===== src/rtl/pcs_descrambler_257b.sv =====
// 257b transcoded-block descrambler (1 + x^39 + x^58) with header-based
// lock tracking and a saturating header-error counter.
module pcs_descrambler_257b #(
    parameter int TRANSCODER_WIDTH = 257,
    parameter int LOCK_CNT         = 4,
    parameter int UNLOCK_CNT       = 3,
    parameter int ERR_CNT_WIDTH    = 16
) (
    input  logic                        clk,
    input  logic                        i_rst,
    input  logic                        i_valid,
    input  logic [TRANSCODER_WIDTH-1:0] i_scrambled,
    input  logic                        i_clear_err,
    output logic                        o_valid,
    output logic [TRANSCODER_WIDTH-1:0] o_data,
    output logic                        o_primed,
    output logic                        o_locked,
    output logic                        o_hdr_err,
    output logic [ERR_CNT_WIDTH-1:0]    o_hdr_err_count
);

    localparam int PW  = TRANSCODER_WIDTH - 1;
    localparam int SW  = 58;
    localparam int TAP = 39;
    localparam int CW  = 4;

    typedef enum logic {
        UNLOCKED = 1'b0,
        LOCKED   = 1'b1
    } lock_state_t;

    logic [SW-1:0]               state_q;
    logic                        loaded_q;
    lock_state_t                 lock_q;
    lock_state_t                 lock_d;
    logic [CW-1:0]               good_q;
    logic [CW-1:0]               good_d;
    logic [CW-1:0]               bad_q;
    logic [CW-1:0]               bad_d;
    logic                        err_inc;
    logic                        hdr_bad;
    logic [PW+SW-1:0]            ext;
    logic [PW-1:0]               pay;
    logic [TRANSCODER_WIDTH-1:0] desc;

    // ext[j] for j < SW is history; ext[k+SW] is received payload bit k
    assign ext = {i_scrambled[TRANSCODER_WIDTH-1:1], state_q};

    always_comb begin
        pay = '0;
        for (int k = 0; k < PW; k++) begin
            pay[k] = ext[k+SW] ^ ext[k+SW-TAP] ^ ext[k];
        end
    end

    assign desc = {pay, i_scrambled[0]};

    always_ff @(posedge clk or posedge i_rst) begin
        if (i_rst) begin
            state_q  <= '0;
            loaded_q <= 1'b0;
        end else if (i_valid) begin
            state_q  <= i_scrambled[TRANSCODER_WIDTH-1 -: SW];
            loaded_q <= 1'b1;
        end
    end

    always_comb begin
        lock_d  = lock_q;
        good_d  = good_q;
        bad_d   = bad_q;
        err_inc = 1'b0;
        hdr_bad = 1'b0;
        // only blocks descrambled with a fully loaded state are judged
        if (i_valid && loaded_q) begin
            hdr_bad = ~desc[0] && (desc[4:1] == 4'b1111);
            unique case (lock_q)
                UNLOCKED: begin
                    if (hdr_bad) begin
                        good_d = '0;
                    end else if (good_q == CW'(LOCK_CNT - 1)) begin
                        lock_d = LOCKED;
                        good_d = '0;
                        bad_d  = '0;
                    end else begin
                        good_d = good_q + 1'b1;
                    end
                end
                LOCKED: begin
                    if (hdr_bad) begin
                        err_inc = 1'b1;
                        if (bad_q == CW'(UNLOCK_CNT - 1)) begin
                            lock_d = UNLOCKED;
                            good_d = '0;
                            bad_d  = '0;
                        end else begin
                            bad_d = bad_q + 1'b1;
                        end
                    end else begin
                        bad_d = '0;
                    end
                end
                default: lock_d = UNLOCKED;
            endcase
        end
    end

    always_ff @(posedge clk or posedge i_rst) begin
        if (i_rst) begin
            lock_q <= UNLOCKED;
            good_q <= '0;
            bad_q  <= '0;
        end else begin
            lock_q <= lock_d;
            good_q <= good_d;
            bad_q  <= bad_d;
        end
    end

    assign o_locked = (lock_q == LOCKED);

    always_ff @(posedge clk or posedge i_rst) begin
        if (i_rst) begin
            o_valid   <= 1'b0;
            o_hdr_err <= 1'b0;
            o_primed  <= 1'b0;
            o_data    <= '0;
        end else begin
            o_valid   <= i_valid;
            o_hdr_err <= hdr_bad;
            if (i_valid) begin
                o_data   <= desc;
                o_primed <= loaded_q;
            end
        end
    end

    // clear takes priority over a coincident increment
    always_ff @(posedge clk or posedge i_rst) begin
        if (i_rst) begin
            o_hdr_err_count <= '0;
        end else if (i_clear_err) begin
            o_hdr_err_count <= '0;
        end else if (err_inc && (o_hdr_err_count != '1)) begin
            o_hdr_err_count <= o_hdr_err_count + ERR_CNT_WIDTH'(1);
        end
    end

endmodule


===== config.mk =====
export PLATFORM = ihp-sg13g2
export DESIGN_NAME = pcs_descrambler_257b
export DESIGN_NICKNAME = d
export VERILOG_FILES = /design/src/rtl/pcs_descrambler_257b.sv
export SDC_FILE = /design/constraint.sdc
export NUM_CORES = 1
export LEC_CHECK = 0
export BUFFER_PORTS_ARGS = -buffer_cell sg13g2_buf_2
export CAP_MARGIN = 15
export CELL_PAD_IN_SITES_DETAIL_PLACEMENT = 1
export CELL_PAD_IN_SITES_GLOBAL_PLACEMENT = 2
export CORE_UTILIZATION = 27
export DETAILED_ROUTE_END_ITERATION = 6
export GPL_TIMING_DRIVEN = 1
export PLACE_DENSITY_LB_ADDON = 0.1
export RECOVER_POWER = 50
export SYNTH_ARGS = -nofsm -noshare
export SYNTH_HDL_FRONTEND = slang
export SYNTH_SLANG_ARGS = --single-unit

===== constraint.sdc =====
create_clock -name clk -period 6.5 [get_ports clk]
set_input_delay 0.325 -clock clk [delete_from_list [all_inputs] [get_ports clk]]
set_output_delay 0.325 -clock clk [all_outputs]
set_load 0.1 [all_outputs]

# After elaboration in Yosys (flattened, before gate mapping)
# Index checks and enable logic that the tools add are counted.
dict set report totals {
  ff_bits 344
  elab_cells 562
  input_bits 261
  out_inout_bits 277
}
dict set report classes {
  bitwise_logic 514
  n_eq_ne 8
  n_mux 21
  reduce_logical 6
  add_sub_neg 3
}
# cell count
set ops {}
lappend ops {{$xor 1x1->1} 512}
lappend ops {{$mux 16} 2}
lappend ops {{$mux 4} 8}
lappend ops {{$add 16x1->16 const B} 1}
lappend ops {{$ne 16x16->1 const B} 1}
lappend ops {{$pmux 4 s2} 2}
lappend ops {{$add 4x1->4 const B} 2}
lappend ops {{$eq 4x2->1 const B} 2}
lappend ops {{$mux 1} 8}
lappend ops {{$reduce_and 3->1} 2}
lappend ops {{$eq 4x4->1 const B} 1}
lappend ops {{$ne 2x1->1 const B} 2}
lappend ops {{$ne 2x2->1 const B} 2}
lappend ops {{$logic_and 1x1->1} 3}
lappend ops {{$not 1->1} 2}
lappend ops {{$pmux 1 s2} 1}
lappend ops {{$reduce_bool 2->1} 1}

# Longest topological paths before layout
# Gate-level depths: netlist of the first run.
dict set report logic_depth {
  depth_word 10
  ltp_mapped 9
  depth_no_buf 5
}

# Worst setup path after synthesis of the first run
# OpenSTA, ideal clock, no wires.
dict set report synth_path {
  path_type {reg-to-reg}
  from {register o_hdr_err_count[10]}
  to {register o_hdr_err_count[7]}
  required_time_ns 6.382
  setup_slack_ns 4.911
  setup_time_ns 0.118
  stages_incl_launch_ff 10
  t_arrival_ns 1.470
  path_buffers 4
  synth_period_minus_slack_ns 1.589
  path_cell_list {dfrbpq_1 -> buf_4 -> and4_1 -> buf_2 -> nand4_1 -> buf_4 -> o21ai_1 -> buf_2 -> nor4_1 -> mux2_1}
}
dict set report synth_via {
  elab_chain_len 3
}
# element line
set synth_lines {}
lappend synth_lines {{from (decl)} 19} ;# output logic [ERR_CNT_WIDTH-1:0] o_hdr_err_count
lappend synth_lines {{from (signal assigned)} 145} ;# o_hdr_err_count <= o_hdr_err_count + ERR_CNT_WIDTH'(1);
lappend synth_lines {{$ne 16x16->1} 144} ;# end else if (err_inc && (o_hdr_err_count != '1)) begin
lappend synth_lines {{$logic_and 1x1->1} 144}
lappend synth_lines {{$reduce_bool 2->1 (no source line)} --}
# Every way passes these cells.
# A chain may end at the register's enable or synchronous reset.

# Worst setup path in the final report of the first run
dict set report layout_path {
  from {input port i_valid}
  to {register o_data[106]}
}
# element line
set layout_lines {}
lappend layout_lines {{from (decl)} 11} ;# input logic i_valid,
lappend layout_lines {{to (signal assigned)} 132} ;# o_data <= desc;
lappend layout_lines {{to (decl)} 15} ;# output logic [TRANSCODER_WIDTH-1:0] o_data,
# No word-level cell between the ends.

==> results of run 1 <==
area by class of cell:
| cell class | count | area [sq um] |
|---|---|---|
| Inverter | 11 | 61.7 |
| Fill cell | 7948 | 77900 |
| Timing Repair Buffer | 654 | 5220 |
| Multi-Input combinational cell | 968 | 14600 |
| Clock buffer | 57 | 2590 |
| Sequential cell | 344 | 16900 |
sequential cells by signal, indices dropped and copies added, names as in the netlist:
register and count:
bad_q 4, good_q 4, loaded_q 1, o_data 257
o_hdr_err 1, o_hdr_err_count 16, o_locked 1, o_primed 1
o_valid 1, state_q 58
metrics by stage:
| stage | cell area [sq um] | setup WS [ns] | std cells | hold WS, ns | utilization (%) |
|---|---|---|---|---|---|
| 2_1_floorplan | 32200 | 0.173 | 1392 | 0.291 | - |
| 3_3_place_gp | 37200 | 3.82 | 1977 | 0.288 | 31.8 |
| 3_5_place_dp | 37200 | 3.75 | 1977 | 0.290 | 31.8 |
| 4_1_cts | 39800 | 4.11 | 2034 | 0.181 | 34.0 |
| 5_1_grt | 39300 | 3.86 | 2034 | 0.187 | 33.5 |
| 6_report | 39300 | 4.06 | 2034 | 0.252 | 33.5 |
layout by cell type (no fill, tap or decap), types with 7 or more instances in the layout:
cell type	netlist	final
sg13g2_buf_1	37	395
sg13g2_buf_16	0	57
sg13g2_buf_2	23	259
sg13g2_dfrbpq_1	344	344
sg13g2_inv_1	10	10
sg13g2_mux2_1	326	326
sg13g2_nand2_1	12	12
sg13g2_nand3_1	7	7
sg13g2_nand4_1	11	11
sg13g2_nor2_1	14	14
sg13g2_nor2b_1	14	14
sg13g2_nor3_1	11	11
sg13g2_nor4_1	11	11
sg13g2_o21ai_1	21	21
sg13g2_xnor2_1	512	512
per-layer routing:
layer	track usage, %	part of all wire [%]	up-vias
Metal3	14.7	51	37
Metal1	-	-	6219
Metal2	17.4	49	5519
Metal5	0	0.0011	-
Metal4	0	0.29	2
kinds of logic (layout without fill, tap and decap cells):
logic type                Yosys count  in the layout
xor gates and xnor gates          512            512
DFF                               344            344
AOI/OAI and AO/OA                  28             28
muxes                             326            326
buffers and inverters              80            722
and+or+nand+nor                   102            102
power by group through the flow:
stage,logic (W),clock network [W],registers [W]
2_1_floorplan,0.000469,0,0.00467
3_3_place_gp,0.00217,0,0.00350
3_5_place_dp,0.00218,0,0.00350
4_1_cts,0.00218,0.00198,0.00348
5_1_grt,0.00217,0.00205,0.00351
6_report,0.00207,0.00195,0.00347
worst paths after layout:
path / start / to / depth (start not counted)
min in group asynchronous: i_rst / o_data[34] / 3
setup reg to reg: state_q[22] / o_hdr_err_count[5] / 7
setup / recovery: i_valid / o_data[106] / 11
hold / removal: i_scrambled[234] / state_q[35] / 2
hold reg to reg: o_primed / o_primed / 2
max in group asynchronous: i_rst / o_data[62] / 8
==> implementation parameters, run 1 <==
Parameter                              Value

Outcome
  Outcome    complete, no violations

Yosys
  Simple logic cell fraction of the synthesized area    3.08%
  Netlist area before placement    about 32,000 sq um
  Sequential cell area fraction in the yosys report    a little over half
  XOR/XNOR share of the synthesized area    23.1%
  Seq cells post-synth    344
  Number of distinct library cells after synthesis    29
  Most area-consuming cells after synthesis    sg13g2_dfrbpq_1 52%, sg13g2_xnor2_1 23%, sg13g2_mux2_1 18%
  Most frequent cells after synthesis    512 x sg13g2_xnor2_1, 344 x sg13g2_dfrbpq_1, 326 x sg13g2_mux2_1
  Yosys top cell by area    sg13g2_dfrbpq_1
  Predominant post-synthesis flop cell    sg13g2_dfrbpq_1
  Number of warnings printed during yosys synthesis    1
  Fraction of post-synthesis cell area in the top cell type by area    ~52%
  Syn Inst Count    approximately 1,400
  Most frequent cell after synthesis    sg13g2_xnor2_1
  Proportion of synthesized area in mux cells    18.4%
  Average size of a mapped cell    roughly 23 sq um
  Post-synth net total    ~1,700
  Dominant combinational cell family by area after synthesis    XOR/XNOR gates
  Area fraction in compound gates after synthesis    0.835%

Drt
  Routed length on Metal3    roughly 46,000 microns
  Routed wire per std cell    about 45 microns
  Metal4 layer wire length in the routed design    about 260 microns
  DRC    0
  Metal2 WL    between 40,000 and 50,000 microns
  DRC marker count from the first detailed-route iteration    between 300 and 400
  Vias after detailed routing    between 10,000 and 15,000
  First-pass DRT Iterations    4
  Per-cell via count in the routed design    ~5.8
  WL final    between 90,000 and 100,000 microns
  Count of nets left with antenna violations after detail routing    0

Timing
  RSZ-0062 raised after global routing    false
  Setup Skew    0.00748 ns
  Final total negative setup slack    0 ns
  Number of hold-slack violations in the final timing report    0
  FMAX    0.410 GHz
  Actual slew at the worst max-slew pin    approximately 0.55 ns
  Final period demand of the worst path    roughly 2.4 ns
  Number of slew-limit violations in the final report    0
  Post-route fraction of the period consumed by the critical path    a little under two fifths
  Slew Limit Headroom    78.2%
  Endpoints failing setup    0
  Max-fanout violation count    0

Floorplan
  Die height    380 microns
  Core area    117,000 sq um
  Width of the chip    380 microns
  Count of inserted tapcells    0
  Starting Density    between 20% and 30%
  Die area    roughly 140,000 sq um
  Number of rows in the core area    90
  I/O pin count    approximately 540

Power
  Switching share of total power    32.4%
  Power per cell area    approximately 190 nW/um^2
  Internal Power    roughly 0.0051 W
  Final Power    0.00749 W
  Clk network pwr share    approximately a quarter
  Seq pwr share    46.3%
  Net Switching    between 0.002 and 0.0025 W
  Reported leakage power    5000 nW
  Peak supply drop    approximately 3.4 mV
  Relative contribution of combinational cells to total power    approximately 28%

CTS
  CTS Buffer Depth    3
  TritonCTS Buffers    between 50 and 60
  Root Buffer    sg13g2_buf_16
  Hold Buf Count CTS    0
  TritonCTS clock tree    built
  Register clock-pin slew on the reported worst setup and hold paths    around 0.03 ns
  Maximum level of the CTS H-tree    3
  TritonCTS Sinks    roughly 340
  CTS-repair resized insts    0
  Post-CTS setup-driven buffer insertion count    0
  Insertion delay of the later-clocked pin in the worst-skew pair    approximately 0.28 ns

Global route
  Vias in the first global route    roughly 14,000
  Total gr overflow    0
  Global-route wire length before repair    125,000 microns
  Maximum number of pins on one net before global-route repair    9
  Total global routing track utilization    between 7 and 8%
  Number of antenna violations at the first check in global routing    0

Setup path
  Combined buffer and inverter count along the critical path    10
  Max Fanout on Critical Path    8
  Reg2reg setup slack    4.62 ns
  Critical path endpoint category    flip-flop
  List of cells traversed by the critical path    buf_1 -> buf_1 -> buf_1 -> buf_1 -> buf_1 -> buf_1 -> buf_1 -> buf_1 -> buf_1 -> buf_1 -> mux2_1
  Arrival time worst endpoint    2.60 ns
  Max stage delay on crit path    approximately 0.26 ns
  Most prevalent standard cell on the critical path    sg13g2_buf_1
  CP max stage cell    sg13g2_buf_1
  Critical Path Source Type    input port
  Required time at the endpoint of the critical path    around 6.7 ns
  WS Path Type    input port to flip-flop
  Largest delay share family, worst path    buffers and inverters

Hold path
  Hold/Removal Path Class    input port to flip-flop

Cells and area
  Layout overhead on the synthesized area    22.2%
  Number of inserted diodes    0
  Final net count    2,292
  Share of layout cells above drive strength 1    between 10% and 20%

Placed design
  HPWL Detailed    77,500 microns
  Number of buffers added on ports    roughly 540
  Final weighted congestion of routability-driven global placement    just under 0.6

Run
  Max-cap violations    0
No activity file was read; power rests on OpenSTA's default activity.
==> run 2: changes to the inputs <==
--- a/config.mk
+++ b/config.mk
@@ -5,6 +5,7 @@
 export SDC_FILE = /design/constraint.sdc
 export NUM_CORES = 1
 export LEC_CHECK = 0
+export ABC_AREA = 1
 export BUFFER_PORTS_ARGS = -buffer_cell sg13g2_buf_2
 export CAP_MARGIN = 15
 export CELL_PAD_IN_SITES_DETAIL_PLACEMENT = 1
==> constraint.sdc (replaced) <==
create_clock -name clk -period 2.5 [get_ports clk]
set_input_delay 0.125 -clock clk [delete_from_list [all_inputs] [get_ports clk]]
set_output_delay 0.125 -clock clk [all_outputs]
set_load 0.1 [all_outputs]
==> run 2 against run 1 <==
Compared with the run above: first-iteration DRC count up 63%; die area down 0.54%; via count up 22%; wire length up 23%; design area up 2.4%; combinational power up 120%; critical path type is now flip-flop to flip-flop; largest power group unchanged; highest routed layer unchanged.
==> implementation parameters, run 2 <==
Parameter                              Value

Timing
  FMAX    0.452 GHz
  Number of slew-limit violations in the final report    0 (unchanged)
  Number of hold-slack violations in the final timing report    0 (unchanged)
  Final worst hold slack    0.0632 ns (-0.189 ns)
  Final total negative setup slack    0 ns (unchanged)
  Slew Limit Headroom    79.3% (+1.0 points)
  Max-fanout violation count    0 (unchanged)
  Endpoints failing setup    0 (unchanged)
  Final period demand of the worst path    2.21 ns
  Post-route fraction of the period consumed by the critical path    between 80% and 90%
  RSZ-0062 raised after global routing    false
  Actual slew at the worst max-slew pin    0.520 ns (-0.0261 ns)
  Setup Skew    0.00443 ns (-0.00305 ns)

Cells and area
  Finished Core Util    34.4% (+0.89 points)
  Number of inserted diodes    0 (unchanged)
  Sequential cell area    16,900 sq um (unchanged)
  Layout Cell Area excl Fill    40,300 sq um (+2.4%)
  Largest reg by FF count    o_data
  Biggest registers after layout    o_data (257), state_q (58), o_hdr_err_count (16)
  Max reg flops    257 (unchanged)
  Area occupied by multi-input gates    13,900 sq um (-5.0%)
  Layout overhead on the synthesized area    25.9%
  Highest-count cells in the layout ignoring fill and taps    481 x sg13g2_buf_2, 380 x sg13g2_xnor2_1, 344 x sg13g2_dfrbpq_1, 281 x sg13g2_nor2_1, 254 x sg13g2_a21oi_1
  Share of layout cells above drive strength 1    22.7% (+6.8 points)
  FILL cells    8,204 (+3.2%)
  Final net count    2,749 (+20%)
  Leading cell type in the layout, fill and taps excluded    sg13g2_buf_2

Yosys
  Fraction of post-synthesis cell area in the top cell type by area    52.7% (+0.32 points)
  Sequential cell area fraction in the yosys report    52.7% (+0.32 points)
  Seq cells post-synth    344 (unchanged)
  Predominant post-synthesis flop cell    sg13g2_dfrbpq_1
  Number of distinct library cells after synthesis    27 (-6.9%)
  Syn Inst Count    1,786 (+28%)
  Post-synth net total    2,047 (+24%)
  Number of warnings printed during yosys synthesis    1 (unchanged)
  Average size of a mapped cell    17.9 sq um (-23%)
  Most frequent cells after synthesis    380 x sg13g2_xnor2_1, 344 x sg13g2_dfrbpq_1, 281 x sg13g2_nor2_1
  Most area-consuming cells after synthesis    sg13g2_dfrbpq_1 53%, sg13g2_xnor2_1 17%, sg13g2_a21oi_1 7.2%
  Yosys top cell by area    sg13g2_dfrbpq_1
  Most frequent cell after synthesis    sg13g2_xnor2_1
  Netlist area before placement    32,000 sq um (-0.60%)

Power
  Reported leakage power    4850 nW (-2.9%)
  Final Power    0.0181 W (+140%)
  Peak supply drop    15.1 mV (+340%)
  Power per cell area    450 nW/um^2 (+140%)

Global route
  Global-route wire length before repair    152,000 microns (+21%)
  Total gr overflow    0 (unchanged)
  Maximum number of pins on one net before global-route repair    9 (unchanged)
  Vias in the first global route    16,100 (+15%)
  Total global routing track utilization    9.95% (+2.0 points)
  Number of antenna violations at the first check in global routing    0 (unchanged)

Hold path
  Worst Hold Path Cells    3 (+1)
  Hold wc startpoint    i_scrambled[202]
  Endpoint, Worst Hold    state_q[3]
  Hold/Removal Path Class    input port to flip-flop

CTS
  Hold Buf Count CTS    24 (+24)
  TritonCTS Buffers    52 (unchanged)
  TritonCTS Sinks    344 (unchanged)
  TritonCTS clock tree    built
  Register clock-pin slew on the reported worst setup and hold paths    0.03 ns (about the same)
  Insertion delay of the later-clocked pin in the worst-skew pair    0.29 ns (about the same)
  Post-CTS setup-driven buffer insertion count    0 (unchanged)
  CTS Buffer Depth    3 (unchanged)
  CTS-repair resized insts    0 (unchanged)
  Maximum level of the CTS H-tree    3 (unchanged)
  Root Buffer    sg13g2_buf_16

Setup path
  Critical path endpoint category    flip-flop
  Reg-to-reg startpoint    o_hdr_err_count[1]
  WS Path Type    flip-flop to flip-flop
  Reg2Reg Depth    12 (+5)
  Required time at the endpoint of the critical path    2.66 ns (-4.00 ns)
  Arrival time worst endpoint    2.38 ns (-0.22 ns)
  Reg-to-reg critical path endpoint    o_hdr_err_count[5]
  Max Fanout on Critical Path    8 (unchanged)
  Critical Path Source Type    flip-flop
  Reg2reg setup slack    0.29 ns (-4.33 ns)

Floorplan
  Number of rows in the core area    90 (unchanged)
  I/O pin count    538 (unchanged)
  Starting Density    27.4% (-0.088 points)
  Die area    144,000 sq um (-0.54%)
  Die height    379 microns (-0.27%)
  Count of inserted tapcells    0 (unchanged)
  Width of the chip    379 microns (-0.27%)
  Core area    117,000 sq um (-0.28%)

Outcome
  Outcome    complete, no violations

Drt
  Vias after detailed routing    14,300 (+22%)
  First-pass DRT Iterations    4 (unchanged)
  WL final    112,000 microns (+23%)
  DRC marker count from the first detailed-route iteration    603 (+63%)
  Per-cell via count in the routed design    5.75 (-0.69%)
  Count of nets left with antenna violations after detail routing    0 (unchanged)
  DRC    0 (unchanged)
  Routed wire per std cell    44.9 microns (+0.47%)

Run
  Max-cap violations    0 (unchanged)

Placed design
  Final weighted congestion of routability-driven global placement    0.591 (+1.6%)
  Dpl cell area    37,400 sq um (+0.38%)
  HPWL Detailed    96,900 microns (+25%)
  Number of buffers added on ports    537 (unchanged)
[run 2: changes by cell type after synthesis, moves of 20 or more]
cell,before,now
sg13g2_nand2_2,3,23
sg13g2_mux2_1,326,23
sg13g2_xor2_1,0,126
sg13g2_buf_2,23,2
sg13g2_o21ai_1,21,50
sg13g2_a21oi_1,4,254
sg13g2_xnor2_1,512,380
sg13g2_nand2_1,12,59
sg13g2_nor2_1,14,281
sg13g2_buf_1,37,70
sg13g2_inv_1,10,102
[run 2: how the worst max path moves through the flow]
stage               cells past startpoint                 end                from
global placement                       12  o_hdr_err_count[6]  o_hdr_err_count[0]
CTS                                    12  o_hdr_err_count[5]  o_hdr_err_count[0]
floorplan                              15  o_hdr_err_count[8]  o_hdr_err_count[0]
detailed placement                     12  o_hdr_err_count[5]  o_hdr_err_count[0]
global route                           12  o_hdr_err_count[7]  o_hdr_err_count[0]
finish                                 12  o_hdr_err_count[5]  o_hdr_err_count[1]
[run 2: worst max-delay path, stage by stage (launching register included)]
cell and delay, ns:
sg13g2_dfrbpq_1 0.24, sg13g2_nand2_2 0.10, sg13g2_nor3_2 0.13, sg13g2_nand4_1 0.25
sg13g2_nor3_2 0.19, sg13g2_nand4_1 0.25, sg13g2_nor3_2 0.15, sg13g2_nand3_1 0.15
sg13g2_nand2_2 0.06, sg13g2_buf_1 0.17, sg13g2_buf_1 0.22, sg13g2_nand3_1 0.13
sg13g2_nand2_2 0.05
[run 2: where the power goes]
group / switching [W] / internal (W) / total (W)
Combinational: 0.00350 / 0.00101 / 0.00451
Clock: 0.00180 / 0.00331 / 0.00512
Sequential: 0.000307 / 0.00819 / 0.00850
[run 2: layout make-up]
cell class / instances / share of cell area [%]
inverters: 103 / 1.41
clock buffers: 57 / 6.42
multi-input cells: 1260 / 34.5
repair buffers: 727 / 15.8
flip-flops and latches: 344 / 41.9
[run 2: kinds of logic (layout without fill, tap and decap cells)]
| logic type | count (synthesis) | in the layout | share of synthesized area, % |
|---|---|---|---|
| multiplexers | 23 | 23 | 1.30 |
| buffers and inverters | 182 | 887 | 3.91 |
| AND/OR/NAND/NOR | 417 | 417 | 10.1 |
| flip-flops | 344 | 344 | 52.7 |
| XOR/XNOR | 506 | 506 | 23.0 |
| AO/OA/AOI/OAI | 314 | 314 | 8.97 |
[run 2: through the flow]
stage | worst slack, ns | std cells
after global placement | 0.379 | 2409
after global routing | 0.00367 | 2491
after CTS | 0.267 | 2490
after detailed placement | 0.271 | 2409
final | 0.286 | 2491
after floorplan | 0.403 | 1786
[run 2: per-layer routing]
layer   routed length, microns  vias up  share of wire, %  global-route usage [%]
Metal4                     802        2              0.72                  0.0729
Metal1                       -     7421                 -                       -
Metal2                   59600     6814                53                    23.9
Metal3                   51300       86                46                    16.5
Metal5                      11        -            0.0098                       0
==> run 3: changes to the inputs <==
--- a/config.mk
+++ b/config.mk
@@ -13,7 +13,7 @@
 export CORE_UTILIZATION = 27
 export DETAILED_ROUTE_END_ITERATION = 6
 export GPL_TIMING_DRIVEN = 1
-export PLACE_DENSITY_LB_ADDON = 0.1
+export PLACE_DENSITY = 0.73
 export RECOVER_POWER = 50
 export SYNTH_ARGS = -nofsm -noshare
 export SYNTH_HDL_FRONTEND = slang
==> run 3 against run 2 <==
Compared with the run above: non-clock buffer count decreased by 12; sequential cell count unchanged; sequential power about the same; combinational power is 1% lower; highest routed layer is now Metal4; clock skew grew 0.0022 ns; setup slack got worse by 0.017 ns; sequential share of layout area up 0.56 points.
==> implementation parameters, run 3 (synthesized netlist as in run 2, its figures left out) <==
Parameter                              Value

Timing
  Number of hold-slack violations in the final timing report    0 (unchanged)
  Final period demand of the worst path    2.23 ns (+0.0165 ns)
  Final worst hold slack    0.0476 ns (-0.0156 ns)
  Post-route fraction of the period consumed by the critical path    89.2% (+0.66 points)
  RSZ-0062 raised after global routing    false
  FMAX    0.448 GHz (-0.74%)
  Endpoints failing setup    0 (unchanged)
  Max-fanout violation count    0 (unchanged)
  Actual slew at the worst max-slew pin    0.521 ns (+0.00161 ns)
  Final total negative setup slack    0 ns (unchanged)
  Setup Skew    0.00659 ns (+0.00216 ns)
  Number of slew-limit violations in the final report    0 (unchanged)
  Slew Limit Headroom    79.2% (about the same)

Power
  Relative contribution of combinational cells to total power    24.6% (-0.3 points)
  Peak supply drop    8.91 mV (-41%)
  Internal Power    0.0124 W (-0.90%)
  Switching share of total power    31.2% (+0.30 points)
  Clk network pwr share    28.3% (about the same)
  Power per cell area    454 nW/um^2 (+0.87%)
  Reported leakage power    4850 nW (about the same)
  Seq pwr share    47.0% (about the same)
  Net Switching    0.00563 W (+0.51%)

Floorplan
  Count of inserted tapcells    0 (unchanged)
  Core area    117,000 sq um (unchanged)
  Die height    379 microns (unchanged)
  Starting Density    27.4% (unchanged)
  Width of the chip    379 microns (unchanged)
  Number of rows in the core area    90 (unchanged)
  Die area    144,000 sq um (unchanged)
  I/O pin count    538 (unchanged)

Placed design
  Number of buffers added on ports    537 (unchanged)
  HPWL Detailed    94,900 microns (-2.1%)
  Final weighted congestion of routability-driven global placement    0.598 (+1.1%)

Drt
  Metal4 layer wire length in the routed design    717 microns (-11%)
  DRC marker count from the first detailed-route iteration    597 (-1.0%)
  Count of nets left with antenna violations after detail routing    0 (unchanged)
  Routed length on Metal3    53,200 microns (+3.7%)
  First-pass DRT Iterations    4 (unchanged)
  Metal2 WL    55,800 microns (-6.3%)
  Per-cell via count in the routed design    5.87 (+2.0%)
  Routed wire per std cell    44.3 microns (-1.3%)
  Vias after detailed routing    14,500 (+1.6%)
  WL final    110,000 microns (-1.8%)
  Uppermost signal routing layer after detailed routing    Metal4
  DRC    0 (unchanged)

Setup path
  Max Fanout on Critical Path    8 (unchanged)
  Required time at the endpoint of the critical path    2.67 ns (about the same)
  Arrival time worst endpoint    2.40 ns (+0.02 ns)
  Critical Path Source Type    flip-flop
  WS Path Type    flip-flop to flip-flop
  Critical path endpoint category    flip-flop

CTS
  Post-CTS setup-driven buffer insertion count    0 (unchanged)
  TritonCTS clock tree    built
  Maximum level of the CTS H-tree    3 (unchanged)
  TritonCTS Sinks    344 (unchanged)
  TritonCTS Buffers    52 (unchanged)
  Register clock-pin slew on the reported worst setup and hold paths    0.03 ns (about the same)
  Insertion delay of the later-clocked pin in the worst-skew pair    0.29 ns (about the same)
  Root Buffer    sg13g2_buf_16
  CTS Buffer Depth    3 (unchanged)

Global route
  Maximum number of pins on one net before global-route repair    9 (unchanged)
  Total global routing track utilization    9.66% (-0.30 points)
  Total gr overflow    0 (unchanged)
  Vias in the first global route    15,900 (-0.87%)
  Number of antenna violations at the first check in global routing    0 (unchanged)
  Global-route wire length before repair    149,000 microns (-2.0%)

Cells and area
  Largest reg by FF count    o_data
  Layout overhead on the synthesized area    24.2%
  Highest-count cells in the layout ignoring fill and taps    394 x sg13g2_buf_1, 380 x sg13g2_xnor2_1, 344 x sg13g2_dfrbpq_1, 311 x sg13g2_buf_2, 281 x sg13g2_nor2_1
  Leading cell type in the layout, fill and taps excluded    sg13g2_buf_1
  Number of inserted diodes    0 (unchanged)
  FILL cells    8,296 (+1.1%)
  Biggest registers after layout    o_data (257), state_q (58), o_hdr_err_count (16)
  Share of layout cells above drive strength 1    15.9% (-6.7 points)
  Max reg flops    257 (unchanged)
  Final net count    2,737 (-0.44%)

Hold path
  Hold/Removal Path Class    input port to flip-flop

Run
  Max-cap violations    0 (unchanged)

Outcome
  Outcome    complete, no violations
[run 3: cell types whose count changed in the layout (fill, tap and decap cells not counted), sizes merged]
cell	before	now
dlygate4sd3	25	10
buf	759	762
[run 3: power by group through the flow]
stage          sequential [W]  clock (W)  combinational [W]
2_1_floorplan          0.0108          0           0.000966
3_5_place_dp          0.00854          0            0.00460
4_1_cts               0.00850    0.00515            0.00461
5_1_grt               0.00854    0.00536            0.00467
3_3_place_gp          0.00853          0            0.00455
6_report              0.00849    0.00511            0.00445
[run 3: layer usage]
metal   GRT usage [%]  up-vias
Metal4              0        0
Metal2           22.4     7043
Metal5              0        -
Metal1              -     7382
Metal3           16.7      121
[run 3: path summary, 6_finish.rpt]
kind	startpoint	end	slack, ns	depth (start not counted)
hold / removal	i_scrambled[255]	state_q[56]	0.05	3
hold reg to reg	loaded_q	loaded_q	0.29	1
setup reg to reg	o_hdr_err_count[0]	o_hdr_err_count[6]	0.27	12
setup / recovery	o_hdr_err_count[0]	o_hdr_err_count[6]	0.27	12
min in group asynchronous	i_rst	o_data[232]	0.45	3
max in group asynchronous	i_rst	state_q[21]	1.18	6
[run 3: layout make-up]
cell class	count	area (sq um)	area share, %
sequential	344	16900	42.4
multi-input combinational	1260	13900	34.9
timing repair buffer	715	5840	14.7
clock buffer	57	2590	6.51
inverter	103	566	1.43
[run 3: what timing repair did]
item | CTS | global route
hold endpoints to repair | 10 | 0
gates resized for setup | 0 | 0
hold buffers | 10 | 0
endpoints found under the setup margin | 0 | 0
[run 3: per-stage QoR]
| stage | worst slack (ns) | util (%) | cell area [sq um] | cells | power [W] |
|---|---|---|---|---|---|
| final | 0.270 | 34.0 | 39700 | 2479 | 0.0180 |
| after global routing | 0.00797 | 34.0 | 39700 | 2479 | 0.0186 |
| after CTS | 0.256 | 34.3 | 40200 | 2479 | 0.0183 |
| after detailed placement | 0.268 | 32.0 | 37400 | 2412 | 0.0131 |
| after global placement | 0.422 | 32.0 | 37400 | 2412 | 0.0131 |
| after floorplan | 0.403 | - | 32000 | 1786 | 0.0117 |
[run 3: worst max-delay path, stage by stage, from the launching register on]
cell and delay, ns:
sg13g2_dfrbpq_1 0.25, sg13g2_nand2_2 0.09, sg13g2_nor3_2 0.14, sg13g2_nand4_1 0.25, sg13g2_nor3_2 0.18, sg13g2_nand4_1 0.25
sg13g2_nor3_2 0.15, sg13g2_nand3_1 0.16, sg13g2_nand2_2 0.07, sg13g2_buf_1 0.17, sg13g2_buf_1 0.21, sg13g2_nand3_1 0.14
sg13g2_nand2_2 0.05
